## src/rtl/photonic_receiver.sv

```systemverilog
// Receive endpoint of the photonic link: captures the link word, keeps only packets
// addressed to my_id, and queues (data, src_id) in a first-word-fall-through FIFO.
module photonic_receiver #(
  parameter int ID_WIDTH   = 2,
  parameter int DATA_WIDTH = 2,
  parameter int DEPTH      = 4
) (
  input  logic                            clk,
  input  logic                            rst_n,
  input  logic [ID_WIDTH-1:0]             my_id,
  input  logic [2*ID_WIDTH+DATA_WIDTH-1:0] rx_in,
  input  logic                            rx_valid,
  input  logic                            rd_en,
  output logic [DATA_WIDTH-1:0]           rd_data,
  output logic [ID_WIDTH-1:0]             rd_src,
  output logic                            empty,
  output logic                            full,
  output logic [$clog2(DEPTH):0]          count,
  output logic                            rx_hit,
  output logic [7:0]                      drop_cnt
);

  localparam int PTR_W   = $clog2(DEPTH);
  localparam int CNT_W   = PTR_W + 1;
  localparam int ENTRY_W = DATA_WIDTH + ID_WIDTH;
  localparam int WORD_W  = 2*ID_WIDTH + DATA_WIDTH;

  logic [WORD_W-1:0]  cap_word_reg;
  logic               cap_valid_reg;
  logic [ENTRY_W-1:0] mem_reg [DEPTH];
  logic [PTR_W-1:0]   wr_ptr_reg;
  logic [PTR_W-1:0]   rd_ptr_reg;
  logic [CNT_W-1:0]   count_reg;
  logic [CNT_W-1:0]   count_next;
  logic               empty_reg;
  logic               full_reg;
  logic               rx_hit_reg;
  logic [7:0]         drop_cnt_reg;
  logic               match;
  logic               do_wr;
  logic               do_rd;
  logic               do_drop;
  logic [ENTRY_W-1:0] head;

  always_ff @(posedge clk) begin
    if (!rst_n) begin
      cap_word_reg  <= '0;
      cap_valid_reg <= 1'b0;
    end else begin
      cap_word_reg  <= rx_in;
      cap_valid_reg <= rx_valid;
    end
  end

  // A full FIFO still accepts a write when the same edge pops, reusing the freed slot.
  always_comb begin
    match      = cap_valid_reg && (cap_word_reg[WORD_W-1 -: ID_WIDTH] == my_id);
    do_rd      = rd_en && !empty_reg;
    do_wr      = match && (!full_reg || rd_en);
    do_drop    = match && full_reg && !rd_en;
    count_next = count_reg + CNT_W'(do_wr) - CNT_W'(do_rd);
  end

  generate
    for (genvar gi = 0; gi < DEPTH; gi++) begin : g_entry
      always_ff @(posedge clk) begin
        if (!rst_n) begin
          mem_reg[gi] <= '0;
        end else if (do_wr && (wr_ptr_reg == PTR_W'(gi))) begin
          mem_reg[gi] <= cap_word_reg[ENTRY_W-1:0];
        end
      end
    end
  endgenerate

  always_ff @(posedge clk) begin
    if (!rst_n) begin
      wr_ptr_reg   <= '0;
      rd_ptr_reg   <= '0;
      count_reg    <= '0;
      empty_reg    <= 1'b1;
      full_reg     <= 1'b0;
      rx_hit_reg   <= 1'b0;
      drop_cnt_reg <= '0;
    end else begin
      if (do_wr) wr_ptr_reg <= wr_ptr_reg + PTR_W'(1);
      if (do_rd) rd_ptr_reg <= rd_ptr_reg + PTR_W'(1);
      count_reg  <= count_next;
      empty_reg  <= (count_next == '0);
      full_reg   <= (count_next == CNT_W'(DEPTH));
      rx_hit_reg <= do_wr;
      if (do_drop && (drop_cnt_reg != 8'hFF)) drop_cnt_reg <= drop_cnt_reg + 8'd1;
    end
  end

  assign head     = mem_reg[rd_ptr_reg];
  assign rd_data  = head[ENTRY_W-1:ID_WIDTH];
  assign rd_src   = head[ID_WIDTH-1:0];
  assign empty    = empty_reg;
  assign full     = full_reg;
  assign count    = count_reg;
  assign rx_hit   = rx_hit_reg;
  assign drop_cnt = drop_cnt_reg;

endmodule

```

## config.mk

```make
export PLATFORM = asap7
export DESIGN_NAME = photonic_receiver
export DESIGN_NICKNAME = d
export VERILOG_FILES = /design/src/rtl/photonic_receiver.sv
export SDC_FILE = /design/constraint.sdc
export NUM_CORES = 1
export LEC_CHECK = 0
export ABC_CLOCK_PERIOD_IN_PS = 946
export BUFFER_PORTS_ARGS = -buffer_cell BUFx2_ASAP7_75t_R
export CAP_MARGIN = 10
export CORE_ASPECT_RATIO = 0.5
export CORE_MARGIN = 0.75
export CORE_UTILIZATION = 31
export CORNER = TC
export CTS_BUF_LIST = BUFx2_ASAP7_75t_R
export DETAILED_ROUTE_END_ITERATION = 16
export PLACE_DENSITY = 0.54
export REMOVE_ABC_BUFFERS = 1
export SLEW_MARGIN = 20
export SYNTH_ARGS = -nofsm -noshare
export SYNTH_HDL_FRONTEND = slang
export SYNTH_SLANG_ARGS = --single-unit
```

## constraint.sdc

```tcl
# times in ps, capacitances in fF
create_clock -name clk -period 946 [get_ports clk]
set_clock_uncertainty 5 [all_clocks]
set_input_delay 47.3 -clock clk [delete_from_list [all_inputs] [get_ports clk]]
set_output_delay 47.3 -clock clk [all_outputs]
set_load 2 [all_outputs]
```

== Word level (Yosys, flattened, before mapping) ==
Memory sizes are Yosys's and may differ from the RTL's. A register that Yosys moved wholly into a read port is not among the register bits.
Index checks and enable logic that the tools add are counted.

* Reductions and logical operators: 16
* Equality and inequality tests: 6
* Bitwise gates (word level): 4
* Mux-type cells: 19
* Add/subtract/negate cells: 5

{| class="wikitable"
|+ Operator list
! operator !! number
|-
| $mux W4 || 4
|-
| $mux W1 || 13
|-
| $logic_and A1 B1 Y1 || 10
|-
| $add A8 B1 Y8 const B || 1
|-
| $ne A8 B8 Y1 const B || 1
|-
| $add A2 B1 Y2 const B || 2
|-
| $eq A2 B2 Y1 const B || 2
|-
| $mux W2 || 2
|-
| $or A1 B1 Y1 || 4
|-
| $add A3 B1 Y3 || 1
|-
| $eq A3 B3 Y1 const B || 1
|-
| $logic_not A1 Y1 || 3
|-
| $logic_not A3 Y1 || 1
|-
| $sub A3 B1 Y3 || 1
|-
| $eq A2 B1 Y1 const B || 1
|-
| $eq A2 B2 Y1 || 1
|-
| $logic_not A2 Y1 || 1
|-
| $logic_or A1 B1 Y1 || 1
|}

* Memories: 1
* Input bits: 12
* Bits in writable memories: 16
* Output and inout port bits: 18
* Word-level logic and storage cells: 60
* Register bits: 25

{| class="wikitable"
|+ Memory list
! name !! words !! bits a word !! read ports !! clocked after memory_dff !! write ports !! RTL line !! text
|-
| mem_reg || 4 || 4 || 1 || 1 || 4 || 30 || <nowiki>logic [ENTRY_W-1:0] mem_reg [DEPTH];</nowiki>
|}

== Depth between registers and ports, before layout ==
Gate-level depths: netlist (run 1).

* Word-level depth: 8
* Gate-level depth with buffers: 8
* Depth with buffers taken out: 8

== Worst setup path after synthesis (run 1) ==
No wires, ideal clock.

* Path type: reg-to-reg
* Start point: register cap_word_reg[5]
* End point: register full_reg (netlist: full)
* Buffers on the path: 0
* Library setup time: 20.5 ps
* Period minus slack after synthesis: 346.9 ps
* Data arrival time: 321.4 ps
* Setup slack: 599.1 ps
* Required time: 920.5 ps
* Cell stages (with the launch flop): 9
* Path through: DFFHQNx1 -> XNOR2x1 -> OR5x2 -> AO21x1 -> FAx1 -> XNOR2x2 -> XNOR2x2 -> AND2x2 -> AND4x2

* Longest elaborated chain between the ends: 6

{| class="wikitable"
|+ Ends and longest elaborated chain
! item !! RTL line !! text
|-
| from (decl) || 28 || <nowiki>logic [WORD_W-1:0] cap_word_reg;</nowiki>
|-
| from (signal assigned) || 50 || <nowiki>cap_word_reg <= rx_in;</nowiki>
|-
| $eq A2 B2 Y1 || 57 || <nowiki>match = cap_valid_reg && (cap_word_reg[WORD_W-1 -: ID_WIDTH] == my_id);</nowiki>
|-
| $logic_and A1 B1 Y1 || 57 ||
|-
| $logic_and A1 B1 Y1 || 59 || <nowiki>do_wr = match && (!full_reg || rd_en);</nowiki>
|-
| $add A3 B1 Y3 || 61 || <nowiki>count_next = count_reg + CNT_W'(do_wr) - CNT_W'(do_rd);</nowiki>
|-
| $sub A3 B1 Y3 || 61 ||
|-
| $eq A3 B3 Y1 || 90 || <nowiki>full_reg <= (count_next == CNT_W'(DEPTH));</nowiki>
|-
| to (signal assigned) || 90 ||
|-
| to (decl) || 36 || <nowiki>logic full_reg;</nowiki>
|}

Every way passes these cells.
A chain may end at the register's enable or synchronous reset.

== Worst setup path after layout (run 1) ==
Ends and elaborated chain as after synthesis.

==> results of run 1 <==
## area by class of cell
| class | instances | area, sq um |
|---|---|---|
| Clock buffer | 6 | 0.4374 |
| Clock inverter | 2 | 0.1458 |
| Fill cell | 470 | 59.52 |
| Inverter | 42 | 1.837 |
| Multi-Input combinational cell | 139 | 14.76 |
| Sequential cell | 43 | 12.54 |
| Tap cell | 50 | 1.458 |
| Timing Repair Buffer | 36 | 2.624 |
## metrics by stage
step	hold WS, ps	setup slack (ps)
final	14.76	587.9
after global routing	9.610	582.5
after CTS	0.06685	588.4
after detailed placement	51.34	583.1
after global placement	51.45	587.1
after floorplan	44.15	599.2
## how the worst min path moves through the flow
stage,slack [ps],start,end,depth (start not counted)
6_report,15,rx_in[2],cap_word_reg[2]$_SDFF_PN0_,3
2_1_floorplan,44,rst_n,drop_cnt[0]$_SDFFE_PN0P_,1
5_1_grt,10,rx_in[2],cap_word_reg[2]$_SDFF_PN0_,3
4_1_cts,0.07,rx_in[4],cap_word_reg[4]$_SDFF_PN0_,2
3_3_place_gp,51,drop_cnt[7]$_SDFFE_PN0P_,drop_cnt[7]$_SDFFE_PN0P_,1
3_5_place_dp,51,drop_cnt[7]$_SDFFE_PN0P_,drop_cnt[7]$_SDFFE_PN0P_,1
## cell families (layout without fill, tap and decap cells)
| kind of cell | Yosys count | count (layout) |
|---|---|---|
| compound gates | 50 | 50 |
| xor+xnor | 8 | 8 |
| fa+ha+maj | 1 | 1 |
| buf+inv | 51 | 86 |
| flops | 43 | 43 |
| simple gates | 80 | 80 |
## placed cells by master, fill, tap and decap left out, types with 4 or more instances in the layout
cell type  instances
NAND2x1           12
AND2x2            20
NOR2x1            10
OA211x2           17
DFFHQNx1          43
AOI21x1            4
OR3x1             11
AO21x1            22
BUFx2             42
AND3x1             7
OR4x1              4
AO31x2             4
OR2x2              5
INVx1             42
## critical path: cells and delay by family (launching register included)
family          cells  cell delay [ps]
simple gates        3              118
compound gates      1               29
fa+ha+maj           1               24
xor+xnor            3              105
flops               1               68
## report_power, final
| group | switching (mW) | internal (mW) | total (mW) |
|---|---|---|---|
| combinational | 0.0150 | 0.0155 | 0.0306 |
| sequential | 0.00400 | 0.0603 | 0.0643 |
| clock | 0.0176 | 0.00724 | 0.0248 |
## timing repair
action	4_1_cts	5_1_grt
resized for setup	0	0
endpoints found under the hold margin	6	1
hold buffers	6	1
setup buffers	0	0
## layer usage
metal | track usage (%) | vias to the layer above | wire, um
M3 | 10.27 | 70 | 235
M5 | 2.289 | 0 | 25
M1 | - | 834 | -
M7 | 0 | - | 0
M2 | 10.58 | 1023 | 222
M6 | 0 | 0 | 0
M4 | 1.618 | 30 | 22
==> out/results.ini, run 1 <==
[setup_path]
crit_path_end = full$_SDFF_PN0_
crit_path_end_kind = flop
crit_arrival_ps = 399
critical_path_required_ps = 987
cp-start-kind = flop
crit_chain = XNOR2x1, OR5x2, AO21x1, FAx1, XNOR2x2, XNOR2x2, AND2x2, AND4x2
worstSetupStartpoint = cap_word_reg[5]$_SDFF_PN0_
path_class = flop to flop
r2r_cells = 8
crit_top_cell = XNOR2x2
timing.rr.start = cap_word_reg[5]$_SDFF_PN0_
slowest_stage = DFFHQNx1
r2r_slack_ps = 588
cp_max_fo = 5
slowest_delay_ps = 68
r2r_end = full$_SDFF_PN0_

[grt]
grt_pass1_vias = 1955
grt_overflow = 0
grt_max_degree = 40
grt_use_total_pct = 5.089
grt_first_pass_wirelength_um = 833

[timing]
finalHoldViolCount = 0
worst_pin_slew_ps = 138.0
finalSetupViolCount = 0
slew_headroom_pct = 56.87
min_period_ps = 358.1
finalSetupTns_ps = 0
fin_crit_sh_pct = 37.85
fmax_mhz = 2793
rsz0062_at_grt = no
drv_slew = 0

[cells_and_area]
fin_nets = 280
fin_cells = 318
antenna_cells = 0
area_growth_pct = 13.35
largest_reg_flops = 16
utilization_pct = 36.22
final_area_sq_um = 33.80
drive_gt1_share_pct = 37.69

[detailed_routing]
vias = 1957
drt_iter0_drc = 54
vias_per_cell = 6.154
antenna_left = 0
drcViolationCount = 0
firstDrtPassIters = 2
routed_wl_um = 506
routedWlPerCell_um = 1.591

[pwr]
vdd_drop_max_v = 0.0007322
finalPower_uw = 119.7
p_per_area_mw_per_mm2 = 3542
cellLeakagePower_nw = 30.45

[place]
dp_cells = 303
placed_area_sq_um = 32.70
post-dp-hpwl_um = 390.2
port_buffers = 29
place_congestion = 0.5609

[logic_synthesis]
synth_cell_type_count = 28
yosys.area_share.simple_pct = 25.13
synth_xor_area_share_pct = 4.401
synth-seq-cells = 43
synthArstFlopShare_pct = 0
syn_area_per_cell_sq_um = 0.1280
synth.top_cell.area_share_pct = 42.05
syn_inst = 233
yosysMostFrequentCell = DFFHQNx1
synth_comb_area_leader = simple AND/OR/NAND/NOR gates
yosysSeqAreaShare_pct = 42.05
yosysWarnings = 1
synth_compound_area_share_pct = 19.27
synth_area_leader_cell = DFFHQNx1
synthAdderAreaFrac_pct = 0.6846
synth_common_cells = 43 x DFFHQNx1, 42 x INVx1, 22 x AO21x1
synthFlopType = DFFHQNx1
yosys-top-cells-area = DFFHQNx1 42%, OA211x2 6.7%, AO21x1 6.5%
synth_area_sq_um = 29.82

[floorplanning]
die_height_um = 8.435
die_w_um = 15.37
ios = 30
rows = 25
die-area_sq_um = 129.6
core_sq_um = 93.31
initial_utilization_pct = 31.95

[run_status]
status = completed

[clocking]
cts_tree = built
path_clk_slew_ps = 41
numCtsBuffers = 5
cts_sinks = 43
cts_max_level = 2
cts_root_buffer = BUFx2
cts_buffer_depth = 2
clock_latency_ps = 55

[run]
drv_cap = 0

[worst_hold_path]
hp-class = input pin to flop

Power figures use the tool's default switching activity.
==> inputs of run 2 (changes only) <==
- ABC_AREA: not set -> 1
- ABC_CLOCK_PERIOD_IN_PS: 946 -> 344
- clock period: 946 -> 344 ps (I/O delays scaled with it)
==> run 2 against run 1 <==
  * Combinational power grew to 3.5 times the previous value
  * Clock power grew to 3.0 times the previous value
  * Count of clock-buffer cells in the layout shrank 1
  * Non-clock buffer count grew 17
  * Total power grew to 3.0 times the previous value
  * Routed wire length shrank 8.9%
  * Synthesized cell count shrank 13%
  * Fmax grew 9.5%
  * Via count shrank 7.7%
  * Critical endpoint is now empty$_SDFF_PN1_
  * Largest cell class unchanged
==> out/results.ini, run 2 <==
[setup_path]
crit_path_end = empty$_SDFF_PN1_
crit_chain = XOR2x1, INVx3, NOR2x2, NOR2x2, INVx2, AO21x1, FAx1, XOR2x2, NOR2x1, AO21x1, AOI21x1
critical_path.top_delay_family = XOR/XNOR gates
timing.rr.start = cap_word_reg[5]$_SDFF_PN0_
worstSetupStartpoint = cap_word_reg[5]$_SDFF_PN0_
slowest_delay_ps = 63  ; -4 ps
cp_num_buf_inv = 2  ; +2
critical_path_required_ps = 386  ; -600 ps
r2r_cells = 11  ; +3
cp-start-kind = flop
path_class = flop to flop
r2r_end = empty$_SDFF_PN1_
path_depth = 11  ; +3
crit_arrival_ps = 369  ; -30 ps
cp_max_fo = 5  ; unchanged
r2r_slack_ps = 17  ; -571 ps
slowest_stage = DFFHQNx1
crit_path_end_kind = flop

[logic_synthesis]
synth_cell_type_count = 26  ; -7.1%
synth_common_cells = 43 x DFFHQNx1, 22 x AO21x1, 22 x INVx1
synth_area_sq_um = 28.72  ; -3.7%
yosysWarnings = 1  ; unchanged
synth_area_leader_cell = DFFHQNx1
syn_inst = 202  ; -13%
yosysSeqAreaShare_pct = 43.65  ; +1.6 points
synthFlopType = DFFHQNx1
synth.top_cell.area_share_pct = 43.65  ; +1.6 points
synthArstFlopShare_pct = 0  ; unchanged
yosys-top-cells-area = DFFHQNx1 44%, OAI22x1 8.1%, AO21x1 6.7%
syn_area_per_cell_sq_um = 0.1422  ; +11%
synth-seq-cells = 43  ; unchanged
yosysMostFrequentCell = DFFHQNx1

[cells_and_area]
final_common_cell = BUFx2
fin_cells = 307  ; -3.5%
multiInputGateArea_sq_um = 14.54  ; -1.5%
drive_gt1_share_pct = 42.08  ; +4.4 points
largest_reg_flops = 16  ; unchanged
fin_nets = 271  ; -3.2%
nFillCells = 436  ; -7.2%
utilization_pct = 39.04  ; +2.8 points
antenna_cells = 0  ; unchanged
final_area_sq_um = 34.29  ; +1.5%
seqCellArea_sq_um = 12.54  ; unchanged
mostFrequentLayoutCells = 57 x BUFx2, 43 x DFFHQNx1, 22 x INVx1, 22 x AO21x1, 16 x OAI22x1
area_growth_pct = 19.39

[detailed_routing]
routedWlPerCell_um = 1.502  ; -5.6%
antenna_left = 0  ; unchanged
drt_iter0_drc = 32  ; -41%
firstDrtPassIters = 4  ; +2
vias = 1807  ; -7.7%
vias_per_cell = 5.886  ; -4.4%
routed_wl_um = 461  ; -8.9%
drcViolationCount = 0  ; unchanged

[place]
placed_area_sq_um = 31.96  ; -2.3%
dp_cells = 276  ; -8.9%
place_congestion = 0.5093  ; -9.2%
post-dp-hpwl_um = 355.4  ; -8.9%
port_buffers = 29  ; unchanged

[run_status]
status = completed

[floorplanning]
die-area_sq_um = 125.5  ; -3.2%
initial_utilization_pct = 32.70  ; +0.75 points
rows = 24  ; -4.0%
die_w_um = 15.11  ; -1.7%
ios = 30  ; unchanged
core_sq_um = 87.83  ; -5.9%
die_height_um = 8.306  ; -1.5%

[timing]
finalSetupTns_ps = 0  ; unchanged
min_period_ps = 326.9  ; -31.15 ps
finalSetupViolCount = 0  ; unchanged
fin_crit_sh_pct = 95.03  ; +57 points
slew_headroom_pct = 69.01  ; +12 points
fmax_mhz = 3059  ; +9.5%
worst_pin_slew_ps = 99.17  ; -38.84 ps
finalHoldViolCount = 0  ; unchanged
drv_slew = 0  ; unchanged
rsz0062_at_grt = no

[clocking]
cts_root_buffer = BUFx2
path_clk_slew_ps = 43  ; +2 ps
cts_buffer_depth = 2  ; unchanged
clock_latency_ps = 58  ; +3 ps
numCtsBuffers = 5  ; unchanged
cts_max_level = 2  ; unchanged
cts_resized = 0  ; unchanged
cts_tree = built
cts_sinks = 43  ; unchanged

[run]
drv_cap = 0  ; unchanged

[grt]
grt_overflow = 0  ; unchanged
grt_use_total_pct = 5.038  ; -0.051 points
grt_first_pass_wirelength_um = 805  ; -3.4%
grt_pass1_vias = 1847  ; -5.5%
grt_max_degree = 17  ; -57%

[worst_hold_path]
hp-class = input pin to flop

[pwr]
vdd_drop_max_v = 0.003013  ; +310%
p_per_area_mw_per_mm2 = 10480  ; +200%
cellLeakagePower_nw = 29.20  ; -4.1%

[run 2: cell count changes after synthesis, sizes merged, moves of 5 or more]
cell | previous run | this run
XNOR2 | 5 | 0
OA21 | 0 | 7
OAI22 | 0 | 16
NAND2 | 12 | 17
OR4 | 5 | 0
OA211 | 17 | 0
AOI21 | 4 | 9
OR3 | 11 | 2
NOR2 | 10 | 18
BUF | 9 | 4
OR2 | 5 | 0
INV | 42 | 27
AND2 | 20 | 13
[run 2: layout make-up]
cell class / count / share of cell area [%]
multi-input cells: 128 / 42.39
clock inverters: 3 / 0.8503
inverters: 27 / 3.741
repair buffers: 53 / 11.31
clock buffers: 5 / 1.063
flip-flops and latches: 43 / 36.56
well taps: 48 / 4.082
[run 2: power breakdown]
| part | total (mW) | internal (mW) | leakage [nW] | switching (mW) |
|---|---|---|---|---|
| clock network | 0.0750 | 0.0200 | 0.699 | 0.0550 |
| logic | 0.106 | 0.0511 | 19.0 | 0.0550 |
| registers | 0.178 | 0.166 | 9.52 | 0.0119 |
| total | 0.360 | 0.237 | 29.2 | 0.122 |
[run 2: layer usage]
metal	track usage, %	vias to the layer above	wire, um
M7	0	-	0
M6	0	0	0
M5	2.226	0	28
M4	1.834	27	23
M3	9.769	50	215
M2	10.70	957	194
M1	-	773	-
[run 2: cell families (layout without fill, tap and decap cells)]
group,count (synthesis),count (layout),share of synthesized area [%]
compound gates,63,63,24.72
xor+xnor,6,6,3.401
fa+ha+maj,1,1,0.7107
buf+inv,31,88,5.736
flops,43,43,43.65
simple gates,58,58,21.78
[run 2: worst reg2reg max path, stage delays in order (launching register included)]
cell and delay, ps:
DFFHQNx1 63, XOR2x1 34, INVx3 13, NOR2x2 23
NOR2x2 23, INVx2 15, AO21x1 24, FAx1 20
XOR2x2 41, NOR2x1 14, AO21x1 30, AOI21x1 13
[run 2: how the worst min path moves through the flow]
stage,from,to,cells past startpoint
3_3_place_gp,rx_in[1],cap_word_reg[1]$_SDFF_PN0_,2
5_1_grt,rst_n,drop_cnt[0]$_SDFFE_PN0P_,4
4_1_cts,rst_n,drop_cnt[0]$_SDFFE_PN0P_,4
6_report,rst_n,drop_cnt[0]$_SDFFE_PN0P_,4
3_5_place_dp,rx_in[4],cap_word_reg[4]$_SDFF_PN0_,2
2_1_floorplan,rst_n,empty$_SDFF_PN1_,1
[run 2: per-stage QoR]
stage	setup WS (ps)	power (mW)	hold WS, ps
3_3_place_gp	20.57	0.2871	34.86
6_report	17.08	0.3595	5.749
4_1_cts	16.26	0.3623	4.921
2_1_floorplan	28.25	0.2651	8.672
3_5_place_dp	17.94	0.2881	34.97
5_1_grt	2.372	0.3731	6.072
[run 2: timing repair]
| item | 4_1_cts | 5_1_grt |
|---|---|---|
| hold endpoints to repair | 13 | 0 |
| endpoints found under the setup margin | 0 | 0 |
| hold buffers | 23 | 0 |
| setup buffers | 0 | 0 |
==> inputs of run 3 (changes only) <==
- ABC_AREA: 1 -> not set
==> run 3 against run 2 <==
  * Count of clock-buffer cells in the layout is the same
  * Core utilization shrank 0.86 points
  * Die area grew 3.3%
==> out/results.ini, run 3 (synthesis gave the netlist of run 1 again) <==
[floorplanning]
initial_utilization_pct = 31.95  ; -0.75 points
ios = 30  ; unchanged
core_sq_um = 93.31  ; +6.2%
rows = 25  ; +4.2%
die-area_sq_um = 129.6  ; +3.3%
die_height_um = 8.435  ; +1.6%
die_w_um = 15.37  ; +1.7%

[cells_and_area]
mostFrequentLayoutCells = 56 x BUFx2, 43 x DFFHQNx1, 42 x INVx1
nFillCells = 455  ; +4.4%
seqCellArea_sq_um = 12.54  ; unchanged
largest_reg_flops = 16  ; unchanged
antenna_cells = 0  ; unchanged
multiInputGateArea_sq_um = 14.81  ; +1.9%
area_growth_pct = 19.51
final_common_cell = BUFx2
utilization_pct = 38.19  ; -0.86 points
fin_nets = 303  ; +12%
drive_gt1_share_pct = 42.61  ; +0.53 points

[worst_hold_path]
hp-class = input pin to flop

[detailed_routing]
wl_m4_um = 28  ; +22%
vias_per_cell = 6.056  ; +2.9%
routed_wl_um = 518  ; +12%
wl_m2_um = 226  ; +16%
vias = 2065  ; +14%
drt_iter0_drc = 37  ; +16%
m3_length_um = 243  ; +13%
drcViolationCount = 0  ; unchanged
firstDrtPassIters = 4  ; unchanged
antenna_left = 0  ; unchanged
routedWlPerCell_um = 1.519  ; +1.2%

[pwr]
finalPower_uw = 339.3  ; -5.6%
p_sw_uw = 104.8  ; -14%
switching_share_pct = 30.88  ; -3.1 points
power.internal_uw = 234.5  ; -1.3%
cellLeakagePower_nw = 32.77  ; +12%
vdd_drop_max_v = 0.001999  ; -34%
clkPwrFrac_pct = 20.1  ; -0.8 points
p_per_area_mw_per_mm2 = 9521  ; -9.2%
seqPwrFrac_pct = 51.5  ; +1.9 points
combPwrFrac_pct = 28.3  ; -1.2 points

[grt]
grt_use_total_pct = 5.436  ; +0.40 points
grt_max_degree = 26  ; +9
grt_first_pass_wirelength_um = 884  ; +9.8%
grt_pass1_vias = 2067  ; +12%
grt_overflow = 0  ; unchanged

[run]
drv_cap = 0  ; unchanged

[setup_path]
critical_path_required_ps = 388  ; about the same
worstSetupStartpoint = cap_word_reg[5]$_SDFF_PN0_
r2r_cells = 8  ; -3
crit_top_cell = XNOR2x2
timing.rr.start = cap_word_reg[5]$_SDFF_PN0_
path_class = flop to flop
cp-start-kind = flop
path_depth = 8  ; -3
r2r_end = full$_SDFF_PN0_
slowest_delay_ps = 68  ; +5 ps
cp_max_fo = 2  ; -3
crit_chain = XNOR2x1, OR5x2, AO21x1, FAx1, XNOR2x2, XNOR2x2, AND2x4, AND4x2
slowest_stage = DFFHQNx1
r2r_slack_ps = 2  ; -15 ps
crit_path_end_kind = flop
crit_path_end = full$_SDFF_PN0_
crit_arrival_ps = 386  ; +16 ps
cp_num_buf_inv = 0  ; -2
critical_path.top_delay_family = simple AND/OR/NAND/NOR gates

[clocking]
cts_sinks = 43  ; unchanged
clock_latency_ps = 56  ; -2 ps
cts_tree = built
cts_buffer_depth = 2  ; unchanged
cts_max_level = 2  ; unchanged
postCtsSetupBuffers = 0  ; unchanged
numCtsBuffers = 5  ; unchanged
path_clk_slew_ps = 41  ; about the same
cts_root_buffer = BUFx2

[timing]
finalSetupTns_ps = 0  ; unchanged
fin_crit_sh_pct = 99.42  ; +4.4 points
finalHoldWorstSlack_ps = 1.229  ; -4.520 ps
worst_pin_slew_ps = 135.3  ; +36.08 ps
finalHoldViolCount = 0  ; unchanged
drv_slew = 0  ; unchanged
finalSetupViolCount = 0  ; unchanged
slew_headroom_pct = 57.73  ; -11 points
min_period_ps = 342.0  ; +15.10 ps
setup_ws_ps = 1.978  ; -15.10 ps
rsz0062_at_grt = yes
fmax_mhz = 2924  ; -4.4%

[place]
post-dp-hpwl_um = 389.2  ; +9.5%
port_buffers = 29  ; unchanged
place_congestion = 0.5250  ; +3.1%
place_ws_ps = 0.1499  ; -17.79 ps

[run_status]
status = completed

run 3: cell type report:
type | instances | area share, %
repair buffers | 59 | 12.40
clock buffers | 5 | 1.023
flip-flops and latches | 43 | 35.19
clock inverters | 3 | 0.5728
well taps | 50 | 4.092
multi-input cells | 139 | 41.57
inverters | 42 | 5.155
run 3: power by group through the flow:
stage / Clock, mW / Sequential, mW / Combinational (mW)
after floorplan: 0 / 0.182 / 0.0656
after global placement: 0 / 0.182 / 0.0891
after detailed placement: 0 / 0.182 / 0.0902
after CTS: 0.0690 / 0.175 / 0.0969
after global routing: 0.0734 / 0.176 / 0.102
final: 0.0683 / 0.175 / 0.0961
run 3: worst min-delay path by stage:
stage                                             to     start  depth (start not counted)
after floorplan             drop_cnt[0]$_SDFFE_PN0P_     rst_n                          1
after global placement    cap_word_reg[0]$_SDFF_PN0_  rx_in[0]                          2
after detailed placement  cap_word_reg[0]$_SDFF_PN0_  rx_in[0]                          2
after CTS                 rd_ptr_reg[1]$_SDFFE_PN0P_     rd_en                          4
after global routing      rd_ptr_reg[1]$_SDFFE_PN0P_     rd_en                          4
final                     rd_ptr_reg[1]$_SDFFE_PN0P_     rd_en                          4
run 3: per-stage QoR:
step,std cells,cell area (sq um)
after CTS,341,35.63
after global routing,341,35.63
after global placement,311,33.40
final,341,35.63
after floorplan,224,29.13
after detailed placement,311,33.40
run 3: routing by layer:
| layer | vias to the layer above | part of all wire [%] | global-route usage, % |
|---|---|---|---|
| M7 | - | 0 | 0 |
| M6 | 0 | 0 | 0 |
| M5 | 0 | 3.9 | 2.050 |
| M4 | 27 | 5.4 | 1.930 |
| M3 | 72 | 47 | 10.75 |
| M2 | 1086 | 44 | 11.69 |
| M1 | 880 | - | - |
run 3: repair_timing:
action / 4_1_cts / 5_1_grt
hold endpoints to repair: 13 / 0
resized for setup: 1 / 0
endpoints found under the setup margin: 1 / 1
hold buffers: 22 / 0
run 3: tightest hold or removal path, cell delays in order:
cell and delay (ps):
BUFx2 18, NAND2x1 17, OAI21x1 11, AND3x1 19
